File: config.mk
export PLATFORM = asap7
export DESIGN_NAME = pipe_stage_reg
export DESIGN_NICKNAME = d
export VERILOG_FILES = /design/src/rtl/pipe_pkg.sv /design/src/rtl/pipe_sat_counter.sv /design/src/rtl/pipe_stage_reg.sv
export SDC_FILE = /design/constraint.sdc
export NUM_CORES = 1
export LEC_CHECK = 0
export ABC_AREA = 1
export BUFFER_PORTS_ARGS = -buffer_cell BUFx2_ASAP7_75t_R
export CAP_MARGIN = 0
export CORE_MARGIN = 2.5
export CORE_UTILIZATION = 58
export CORNER = TC
export CTS_CLUSTER_DIAMETER = 30
export DETAILED_ROUTE_END_ITERATION = 7
export PLACE_DENSITY = 0.83
export SETUP_SLACK_MARGIN = 10.0
export SLEW_MARGIN = 5
export SYNTH_ARGS = -nofsm -noshare
export SYNTH_HDL_FRONTEND = slang
export SYNTH_SLANG_ARGS = --single-unit
File: constraint.sdc
# times in ps, capacitances in fF
create_clock -name clk -period 285 [get_ports clk]
set_input_delay 85.5 -clock clk [delete_from_list [all_inputs] [get_ports clk]]
set_output_delay 85.5 -clock clk [all_outputs]
set_load 1 [all_outputs]
File: src/rtl/pipe_pkg.sv
// Shared pipeline-stage types and constants.
package pipe_pkg;

  typedef enum logic [1:0] {
    PS_EMPTY = 2'd0,
    PS_ONE   = 2'd1,
    PS_TWO   = 2'd2
  } pipe_state_t;

  localparam int PIPE_PERF_CNT_W = 16;

endpackage

File: src/rtl/pipe_sat_counter.sv
// Saturating up-counter with synchronous active-low clear.
module pipe_sat_counter #(
  parameter int W = 16
) (
  input  logic         clk,
  input  logic         clr_n,
  input  logic         inc,
  output logic [W-1:0] count
);

  always_ff @(posedge clk) begin
    if (!clr_n)
      count <= '0;
    else if (inc && (count != {W{1'b1}}))
      count <= count + 1'b1;
  end

endmodule

File: src/rtl/pipe_stage_reg.sv
// Elastic pipeline stage register with 2-entry skid buffer and flush.
// Optional perf counters enabled by defining PIPE_STAGE_PERF_EN.
module pipe_stage_reg
  import pipe_pkg::*;
#(
  parameter int               WIDTH       = 64,
  parameter logic [WIDTH-1:0] FLUSH_VALUE = '0
) (
  input  logic                       clk,
  input  logic                       reset_n,
  input  logic                       flush,
  input  logic                       stall,
  input  logic                       in_valid,
  output logic                       in_ready,
  input  logic [WIDTH-1:0]           in_data,
  output logic                       out_valid,
  input  logic                       out_ready,
  output logic [WIDTH-1:0]           out_data,
  output logic [1:0]                 occupancy,
  output logic [PIPE_PERF_CNT_W-1:0] perf_stall_cycles,
  output logic [PIPE_PERF_CNT_W-1:0] perf_bubble_cycles,
  output logic [PIPE_PERF_CNT_W-1:0] perf_flush_count
);

  pipe_state_t      state_q, state_d;
  logic [WIDTH-1:0] main_q, main_d;
  logic [WIDTH-1:0] skid_q, skid_d;
  logic             accept, take;

  // Handshake outputs decode only the state flop, so no input reaches them.
  assign out_valid = (state_q != PS_EMPTY);
  assign in_ready  = (state_q != PS_TWO);
  assign out_data  = main_q;
  assign occupancy = state_q;

  assign accept = in_valid & in_ready;
  assign take   = out_valid & out_ready & ~stall;

  always_comb begin
    state_d = state_q;
    main_d  = main_q;
    skid_d  = skid_q;
    case (state_q)
      PS_EMPTY: begin
        if (accept) begin
          state_d = PS_ONE;
          main_d  = in_data;
        end
      end
      PS_ONE: begin
        if (accept && take) begin
          main_d = in_data;
        end else if (accept) begin
          state_d = PS_TWO;
          skid_d  = in_data;
        end else if (take) begin
          state_d = PS_EMPTY;
          main_d  = FLUSH_VALUE;
        end
      end
      PS_TWO: begin
        if (take) begin
          state_d = PS_ONE;
          main_d  = skid_q;
          skid_d  = FLUSH_VALUE;
        end
      end
      default: begin
        state_d = PS_EMPTY;
        main_d  = FLUSH_VALUE;
        skid_d  = FLUSH_VALUE;
      end
    endcase
    // Flush wins over everything, including the in_data of this cycle.
    if (flush) begin
      state_d = PS_EMPTY;
      main_d  = FLUSH_VALUE;
      skid_d  = FLUSH_VALUE;
    end
  end

  always_ff @(posedge clk) begin
    if (!reset_n) begin
      state_q <= PS_EMPTY;
      main_q  <= FLUSH_VALUE;
      skid_q  <= FLUSH_VALUE;
    end else begin
      state_q <= state_d;
      main_q  <= main_d;
      skid_q  <= skid_d;
    end
  end

`ifdef PIPE_STAGE_PERF_EN
  pipe_sat_counter #(.W(PIPE_PERF_CNT_W)) u_stall_cnt (
    .clk   (clk),
    .clr_n (reset_n),
    .inc   (out_valid & ~take & ~flush),
    .count (perf_stall_cycles)
  );

  pipe_sat_counter #(.W(PIPE_PERF_CNT_W)) u_bubble_cnt (
    .clk   (clk),
    .clr_n (reset_n),
    .inc   (~out_valid & out_ready & ~stall),
    .count (perf_bubble_cycles)
  );

  pipe_sat_counter #(.W(PIPE_PERF_CNT_W)) u_flush_cnt (
    .clk   (clk),
    .clr_n (reset_n),
    .inc   (flush),
    .count (perf_flush_count)
  );
`else
  assign perf_stall_cycles  = '0;
  assign perf_bubble_cycles = '0;
  assign perf_flush_count   = '0;
`endif

endmodule

* Word level (Yosys, flattened, before mapping) *
Cells that the tools add are included.
Widths: inputs -> output; s select.

storage, ports and cells
  register bits after elaboration = 130
  output and inout bits = 116

operators by class
  eq/ne operators = 10
  multiplexer cells = 14
  bitwise operators = 6
  reductions and logical operators = 7

operators with widths
  cell                number
  $mux 64             6
  $pmux 64 s3         2
  $reduce_and 4->1    3
  $mux 2              5
  $ne 2x2->1 const B  5
  $ne 3x3->1 const B  3
  $pmux 2 s3          1
  $and 1x1->1         3
  $not 1->1           3
  $eq 2x1->1 const B  1
  $eq 2x2->1 const B  1
  $logic_not 2->1     1
  $reduce_bool 2->1   1
  $reduce_or 2->1     1
  $logic_and 1x1->1   1

* Logic depth before layout (Yosys ltp) *
Gate-level depths: netlist of run 1.

  depth after elaboration = 7
  mapped depth = 9
  depth with buffers taken out = 7

* Least setup slack after synthesis of run 1 *
OpenSTA, ideal clock, no wires.

  path kind = input port to flip-flop
  start = input reset_n
  end = register main_q[0], in the netlist out_data[0]
  setup time = 20.4 ps
  arrival time = 249.4 ps
  path slack = 15.2 ps
  stages on the path = 8
  path buffers = 3
  path through = INVx1 -> OR2x2 -> BUFx2 -> INVx1 -> BUFx3 -> BUFx2 -> OAI21x1 -> NOR2x1

between the ends
  cells in the longest elaborated chain, start to end = 2

ends and longest elaborated chain
  item                       line                  RTL
  start: declaration         pipe_stage_reg.sv:10  input logic reset_n,
  $not 1->1 (no line)        -
  $reduce_or 2->1 (no line)  -
  end signal: assignment     pipe_stage_reg.sv:89  main_q <= main_d;
  end: declaration           pipe_stage_reg.sv:26  logic [WIDTH-1:0] main_q, main_d;

No other way between the ends.
A chain may end at the register's enable or synchronous reset.

* Worst setup path in the final report of run 1 *
  start = register state_q[1], in the netlist occupancy[1]
  end = output in_ready

between the ends
  cells in the longest elaborated chain, start to end = 1

ends and longest elaborated chain
  item                      line                  RTL
  start: declaration        pipe_stage_reg.sv:25  pipe_state_t state_q, state_d;
  start signal: assignment  pipe_stage_reg.sv:88  state_q <= state_d;
  $ne 2x2->1                pipe_stage_reg.sv:32  assign in_ready = (state_q != PS_TWO);
  end: declaration          pipe_stage_reg.sv:14  output logic in_ready,

No other way between the ends.

==> results of run 1 <==
## per-layer routing
metal  up-vias  track usage [%]
M1        3929                -
M2        5219            17.38
M3         622            16.05
M4         141            4.015
M5           0            4.022
M6           0                0
M7           -                0
## synth_stat cells (all sizes together)
library cell,number
NAND3,64
AO21,64
OR3,1
BUF,138
OAI21,65
INV,137
DFFHQN,130
OA21,1
OR2,1
AND2,1
NOR2,326
AOI21,66
NOR3,66
TIELO,1
NAND2,134
## power by group through the flow
stage               clock [mW]  combinational (mW)  sequential, mW
finish                   0.550               0.331           0.568
global route             0.570               0.347           0.568
CTS                      0.551               0.301           0.569
detailed placement           0               0.284           0.585
global placement             0               0.283           0.585
floorplan                    0               0.238           0.584
## how the worst max path moves through the flow
stage	from	to	slack (ps)	cells past startpoint
after floorplan	reset_n	out_data[0]	15	8
after global placement	out_ready	out_data[56]	0.9	9
after detailed placement	out_ready	out_data[60]	-2	9
after CTS	occupancy[1]	in_ready	-42	4
after global routing	occupancy[1]	in_ready	-44	4
final	occupancy[1]	in_ready	-35	4
## area by class of cell
type | instances | area [um2] | area share [%]
Clock inverter | 2 | 0.1458 | 0.08658
Tie cell | 48 | 2.100 | 1.247
Clock buffer | 28 | 4.782 | 2.840
Inverter | 137 | 6.153 | 3.654
Tap cell | 112 | 3.266 | 1.939
Timing Repair Buffer | 240 | 27.41 | 16.28
Multi-Input combinational cell | 789 | 86.59 | 51.42
Sequential cell | 130 | 37.95 | 22.54
## stage by stage
| stage | std cells | power [mW] | cell area [um2] | setup WS (ps) | TNS [ps] |
|---|---|---|---|---|---|
| after floorplan | 1242 | 0.8217 | 139.9 | 15.19 | 0 |
| after global placement | 1398 | 0.8672 | 148.5 | 0.9382 | 0 |
| after detailed placement | 1398 | 0.8692 | 148.5 | -1.980 | -16.46 |
| after CTS | 1443 | 1.420 | 157.3 | -42.46 | -134.7 |
| after global routing | 1486 | 1.486 | 168.4 | -43.91 | -595.1 |
| final | 1486 | 1.450 | 168.4 | -35.08 | -241.3 |
## worst reg2reg max path, delay by kind of cell (launching register included)
family	cells	stage delay, ps
simple gates	6	98
buf+inv	5	115
flops	1	81
## flip-flops by register name, summed over array words and instances (netlist names)
| signal | cells |
|---|---|
| occupancy | 2 |
| out_data | 64 |
| skid_q | 64 |
## timing repair
item                                    in CTS  in global routing
gates resized for setup                     54                106
setup buffers                               12                 26
hold buffers                                 0                  0
cloned                                       4                 18
pin swaps                                    5                121
endpoints found under the setup margin      89                132
endpoints found under the hold margin        0                  0
## cells in the final DEF (no fill, tap or decap), drive strengths merged
cell type,count
AND2,1
AO21,64
AOI21,66
BUF,268
DFFHQN,130
INV,139
NAND2,134
NAND3,64
NOR2,326
NOR3,66
OA21,1
OAI21,65
OR2,1
OR3,1
TIELO,48
## cell families (layout without fill, tap and decap cells)
family,after synthesis,in the layout
simple gates,593,593
buf+inv,275,407
compound gates,196,196
flops,130,130
other cells,1,48
==> results.cfg, run 1 <==
[drt]
drtIter0Drc = 176
first_pass_iters = 4
wl_m2_mm = 1.070
totalWireLength_mm = 3.275
routedWlPerCell_um = 2.204
ant_nets = 0
drcViolationCount = 0
m3_length_mm = 1.582
num_vias = 9911
top_layer = M5
vias_per_cell = 6.670
wl_m4_um = 408

[critical_path]
r2r-end = out_data[22]
worstSetupEndpointType = output port
reg2reg_from = occupancy[1]
worst-path-buf-inv = 3
start_kind = flop
path_delay_family = flip-flops
cp_data_required_time_ps = 200
crit_chain = BUFx6f > NOR2x2 > INVx1 > BUFx3
critPathSlowestCell = DFFHQNx3
r2r_slack_ps = -16
rr_worst_depth = 11
critPathKind = flop to output port
critPathMaxFanout = 5
slowest_delay_ps = 81
critPathArrivalTime_ps = 235

[cells_and_area]
layout-drive-gt1-share_pct = 25.25
num_antenna_cells = 0
nFillCells = 1058
utilization_pct = 72.62
syn2layout_area_growth_pct = 22.13
fin_nets = 1433

[floorplan]
coreArea_um2 = 231.9
die_h_um = 20.42
row_count = 56
io_pins = 186
initial_core_util_pct = 59.46
dieArea_um2 = 416.9
die_x_um = 20.42

[global_route]
grt-ovfl-total = 0
grt_pass1_wl_mm = 4.540
grt_use_total_pct = 8.444
grt_pass1_vias = 8944
grt_max_degree = 82

[cts]
cts-root-buf = BUFx4
worstSkewPairLatency_ps = 85
clk_pin_slew_ps = 15
clockBufferDepth = 2
numCtsBuffers = 17
tritoncts = done
cts.sinks = 130
htreeDepth = 4

[power_and_ir_drop]
seqPwrFrac_pct = 39.2
clock_power_share_pct = 37.9
internal_power_mw = 1.025
switching_share_pct = 29.27
max-vdd-ir-drop_uv = 4074
power_density_nw_per_um2 = 8609
power_leakage_nw = 150.4
switchingPower_mw = 0.4244
comb_power_share_pct = 22.9

[logic_synthesis]
synthAdderAreaFrac_pct = 0
yosys_warnings = 1
yosys.area.top_type = DFFHQNx1
synth_cell_types = 22
synthXorXnorAreaFrac_pct = 0
synth_comb_area_leader = simple AND/OR/NAND/NOR gates
syn_area_per_cell_um2 = 0.1154
seq_area_frac_synth_pct = 27.49
synth-simple-area-share_pct = 44.67
synth_area_um2 = 137.9
synth_area_leaders = DFFHQNx1 (27%), NOR2x1 (21%), NAND2x1 (8.4%), NOR3x1 (7.7%), NAND3x1 (7.4%)
postSynthCellCount = 1195
synth_top_area_share_pct = 27.49
synth_seq_cells = 130
synth_compound_area_share_pct = 15.22

[hold_path]
holdPathStages = 3
hold_path.class = input pin to flop
hold_end = occupancy[0]
hp-start = in_valid

[sta]
finalSetupViolCount = 33
max_freq_mhz = 3124
post-route-min-period_ps = 320.1
layout_setup_ws_ps = -35.08
timing.slew.headroom_pct = 57.29
fin_crit_sh_pct = 112.3
finClkSkew_ps = 4.949
whs_ps = 41.14
hold_viol = 0
drv_slew = 0
tightest_slew_ps = 136.7
rsz0062_at_grt = yes

[placement]
place_congestion = 0.5383
place_hpwl_mm = 2.081
portBuffers = 137

[status]
outcome = complete, but fails checks
violations = negative setup slack

[job]
maxCapViolCount = 0
Note: power is estimated with default switching activity, not from simulation.
==> run 2: changes to the inputs <==
==> constraint.sdc (replaced) <==
# times in ps, capacitances in fF
create_clock -name clk -period 285 [get_ports clk]
set_input_delay 0 -clock clk [delete_from_list [all_inputs] [get_ports clk]]
set_output_delay 0 -clock clk [all_outputs]
set_load 1 [all_outputs]
==> results.cfg, run 2 (same netlist as run 1, synthesis figures left out) <==
[power_and_ir_drop]
seqPwrFrac_pct = 37.0
comb_power_share_pct = 21.6
clock_power_share_pct = 41.4
power_density_nw_per_um2 = 9103
power_leakage_nw = 140.3
switchingPower_mw = 0.4313
max-vdd-ir-drop_uv = 4220
switching_share_pct = 28.08
internal_power_mw = 1.105
fin_total_pwr_mw = 1.536

[global_route]
grt_max_degree = 67
grt_pass1_vias = 9644
grt-ovfl-total = 0
grt_use_total_pct = 8.673
grt_pass1_wl_mm = 4.747

[drt]
vias_per_cell = 6.475
drcViolationCount = 0
num_vias = 10173
wl_m2_mm = 1.052
routedWlPerCell_um = 1.990
ant_nets = 0
first_pass_iters = 4
m3_length_mm = 1.589
totalWireLength_mm = 3.126
drtIter0Drc = 152
wl_m4_um = 336

[cts]
clk_pin_slew_ps = 15
worstSkewPairLatency_ps = 82
cts.sinks = 130
numCtsBuffers = 17
tritoncts = done
htreeDepth = 4
cts-root-buf = BUFx4
clockBufferDepth = 2

[cells_and_area]
final_cell_mix = NOR2x1 (311), BUFx2 (275), INVx1 (133)
layout_commonest_cell = NOR2x1
ff_latch_area_um2 = 37.95
nFillCells = 1169
fin_nets = 1517
syn2layout_area_growth_pct = 22.37
num_antenna_cells = 0
multi_input_area_um2 = 83.84
layout-drive-gt1-share_pct = 26.46
utilization_pct = 72.77

[sta]
max_freq_mhz = 3242
hold_viol = 0
finalSetupViolCount = 25
finClkSkew_ps = 4.266
tightest_slew_ps = 233.3
rsz0062_at_grt = yes
fin_crit_sh_pct = 108.2
drv_slew = 0
layout_setup_ws_ps = -23.45
timing.slew.headroom_pct = 27.10
post-route-min-period_ps = 308.4

[floorplan]
coreArea_um2 = 231.9
row_count = 56
initial_core_util_pct = 59.46
io_pins = 186
die_h_um = 20.42
die_x_um = 20.42
dieArea_um2 = 416.9

[critical_path]
critPathArrivalTime_ps = 377
cp_data_required_time_ps = 354
critPathKind = flop to flop
critPathMaxFanout = 34
worstSetupEndpointType = flop
start_kind = flop

[status]
violations = negative setup slack
outcome = complete, but fails checks

[placement]
place_hpwl_mm = 2.025
portBuffers = 137
place_congestion = 0.5192

[job]
maxCapViolCount = 0

[hold_path]
hold_path.class = input pin to flop
[run 2: path summary, 6_finish.rpt]
check	from	to	slack, ps	depth (start not counted)
worst min-delay path	in_data[43]	skid_q[43]	2	6
worst min register to register	out_data[16]	out_data[16]	68	3
worst max-delay path	occupancy[1]	out_data[30]	-23	7
worst max register to register	occupancy[1]	out_data[30]	-23	7
[run 2: stage by stage]
stage               cells  TNS (ps)  hold WS, ps  instance area, um2  worst slack (ps)
floorplan            1242         0        15.71               139.9             37.28
global placement     1381         0        44.37               146.8             9.566
finish               1571    -348.7        2.406               168.7            -23.45
detailed placement   1381         0        44.45               146.8             4.130
global route         1571    -535.9      0.04487               168.7            -31.32
CTS                  1552         0       0.3845               164.0             11.71
[run 2: timing repair]
| item | CTS | global route |
|---|---|---|
| gates resized for setup | 12 | 41 |
| setup buffers | 2 | 12 |
| hold buffers | 136 | 1 |
| endpoints found under the hold margin | 130 | 1 |
| pin swaps | 0 | 9 |
| endpoints found under the setup margin | 46 | 121 |
| cloned | 2 | 6 |
[run 2: layout make-up]
| type | instances | area share, % |
|---|---|---|
| Clock buffer | 27 | 3.284 |
| Timing Repair Buffer | 324 | 17.54 |
| Tie cell | 48 | 1.244 |
| Sequential cell | 130 | 22.49 |
| Inverter | 137 | 3.629 |
| Multi-Input combinational cell | 789 | 49.68 |
| Tap cell | 112 | 1.936 |
| Clock inverter | 4 | 0.1901 |
[run 2: per-layer routing]
metal / global-route usage (%) / vias to the layer above / part of all wire (%)
M7: 0 / - / 0
M6: 0 / 0 / 0
M5: 2.768 / 0 / 4.7
M4: 3.526 / 128 / 11
M3: 18.36 / 574 / 51
M2: 17.36 / 5371 / 34
M1: - / 4100 / -
[run 2: worst max-delay path: stages, from the launching register on]
cell,delay (ps)
DFFHQNx3,82
AND2x2,34
NOR2x2,16
AOI21x1,31
INVx3,22
BUFx16f,27
NOR2x1,32
NOR2x1,14
[run 2: power by group through the flow]
stage	registers, mW	clock network (mW)	logic [mW]
global route	0.568	0.655	0.349
global placement	0.585	0	0.273
floorplan	0.584	0	0.238
detailed placement	0.585	0	0.275
finish	0.568	0.636	0.332
CTS	0.569	0.638	0.313
==> run 3: changes to the inputs <==
--- a/config.mk
+++ b/config.mk
@@ -13,7 +13,7 @@
 export CORNER = TC
 export CTS_CLUSTER_DIAMETER = 30
 export DETAILED_ROUTE_END_ITERATION = 7
-export PLACE_DENSITY = 0.83
+export PLACE_DENSITY = 0.81
 export SETUP_SLACK_MARGIN = 10.0
 export SLEW_MARGIN = 5
 export SYNTH_ARGS = -nofsm -noshare
==> results.cfg, run 3 (same netlist as run 1, synthesis figures left out) <==
[cts]
worstSkewPairLatency_ps = 84
clockBufferDepth = 2
cts.sinks = 130
htreeDepth = 4
cts-root-buf = BUFx4
tritoncts = done
numCtsBuffers = 17
clk_pin_slew_ps = 14

[power_and_ir_drop]
max-vdd-ir-drop_uv = 3964
power_leakage_nw = 139.4
fin_total_pwr_mw = 1.590
power_density_nw_per_um2 = 9392

[sta]
setup_tns_ps = 0
post-route-min-period_ps = 284.8
timing.slew.headroom_pct = 38.47
fin_crit_sh_pct = 99.94
tightest_slew_ps = 196.9
finalSetupViolCount = 0
max_freq_mhz = 3511
drv_slew = 0
rsz0062_at_grt = yes
hold_viol = 0
finClkSkew_ps = 5.028
layout_setup_ws_ps = 0.1849

[cells_and_area]
layout-drive-gt1-share_pct = 26.87
final_cell_mix = NOR2x1 (310), BUFx2 (276), INVx1 (133)
layout_commonest_cell = NOR2x1
num_antenna_cells = 0
fin_nets = 1527
postLayoutCellArea_um2 = 169.2
syn2layout_area_growth_pct = 22.75

[drt]
drtIter0Drc = 111
routedWlPerCell_um = 1.979
m3_length_mm = 1.575
totalWireLength_mm = 3.130
vias_per_cell = 6.430
first_pass_iters = 4
num_vias = 10173
wl_m4_um = 320
ant_nets = 0
wl_m2_mm = 1.070
drcViolationCount = 0

[placement]
place_congestion = 0.5291
place_hpwl_mm = 2.029
dp_slack_ps = 15.78
portBuffers = 137
post_dp_cell_area_um2 = 146.7

[floorplan]
die_h_um = 20.42
dieArea_um2 = 416.9
row_count = 56
die_x_um = 20.42
coreArea_um2 = 231.9
io_pins = 186
initial_core_util_pct = 59.46

[global_route]
grt-ovfl-total = 0
grt_pass1_vias = 9680
grt_pass1_wl_mm = 4.729
grt_max_degree = 75
grt_use_total_pct = 8.671

[critical_path]
critPathArrivalTime_ps = 348
critPathKind = flop to flop
worstSetupEndpointType = flop
cp_data_required_time_ps = 349
start_kind = flop
r2r_slack_ps = 0.2
critPathMaxFanout = 52

[hold_path]
hold_path.class = input pin to flop

[status]
outcome = complete, no violations

[job]
maxCapViolCount = 0
## run 3: cell count changes in the layout (fill, tap and decap cells not counted), moves of 2 or more
cell,before,now
NAND3x1,61,64
BUFx12f,1,4
NAND3x2,3,0
BUFx6f,21,19
BUFx4f,2,9
BUFx16f,9,4
BUFx3,14,21
## run 3: final cells by class
class	count	area (um2)
inverters	137	6.153
repair buffers	334	29.87
fillers	1154	62.64
flip-flops and latches	130	37.95
clock inverters	2	0.1458
multi-input cells	789	83.50
tie cells	48	2.100
clock buffers	30	6.255
well taps	112	3.266
## run 3: stage by stage
step	instances	utilization [%]	hold slack, ps
detailed placement	1385	63.28	44.10
floorplan	1242	-	15.71
global placement	1385	63.28	44.14
finish	1582	72.99	4.503
CTS	1556	70.69	0.3363
global route	1582	72.99	2.446
## run 3: power breakdown
group	switching (mW)	total, mW	internal (mW)
Sequential	0.00480	0.568	0.563
Clock	0.229	0.684	0.455
Combinational	0.198	0.338	0.139
Total	0.432	1.59	1.16
## run 3: critical path, cell delays in order (launching register included)
cell      delay [ps]
DFFHQNx3          72
BUFx6f            24
BUFx4f            21
NOR2x1            21
NAND2x2           21
BUFx24            35
AO21x1            38
AOI21x1           13
## run 3: what timing repair did
item,in CTS,in global routing
gates cloned,1,5
hold buffers,138,0
setup buffers,0,21
gates resized for setup,11,48
pin swaps,0,18
setup endpoints to repair,3,131
endpoints found under the hold margin,130,0
## run 3: layer usage
metal,GRT usage (%),vias up,part of all wire [%]
M1,-,4123,-
M2,17.32,5400,34
M7,0,-,0
M5,3.318,0,5.2
M6,0,0,0
M4,3.140,123,10
M3,18.29,527,50
## run 3: path summary, 6_finish.rpt
| check | cells after the start | start | to |
|---|---|---|---|
| setup / recovery | 7 | occupancy[1] | skid_q[30] |
| setup reg to reg | 7 | occupancy[1] | skid_q[30] |
| hold / removal | 5 | out_ready | occupancy[1] |
| hold reg to reg | 3 | out_data[32] | out_data[32] |
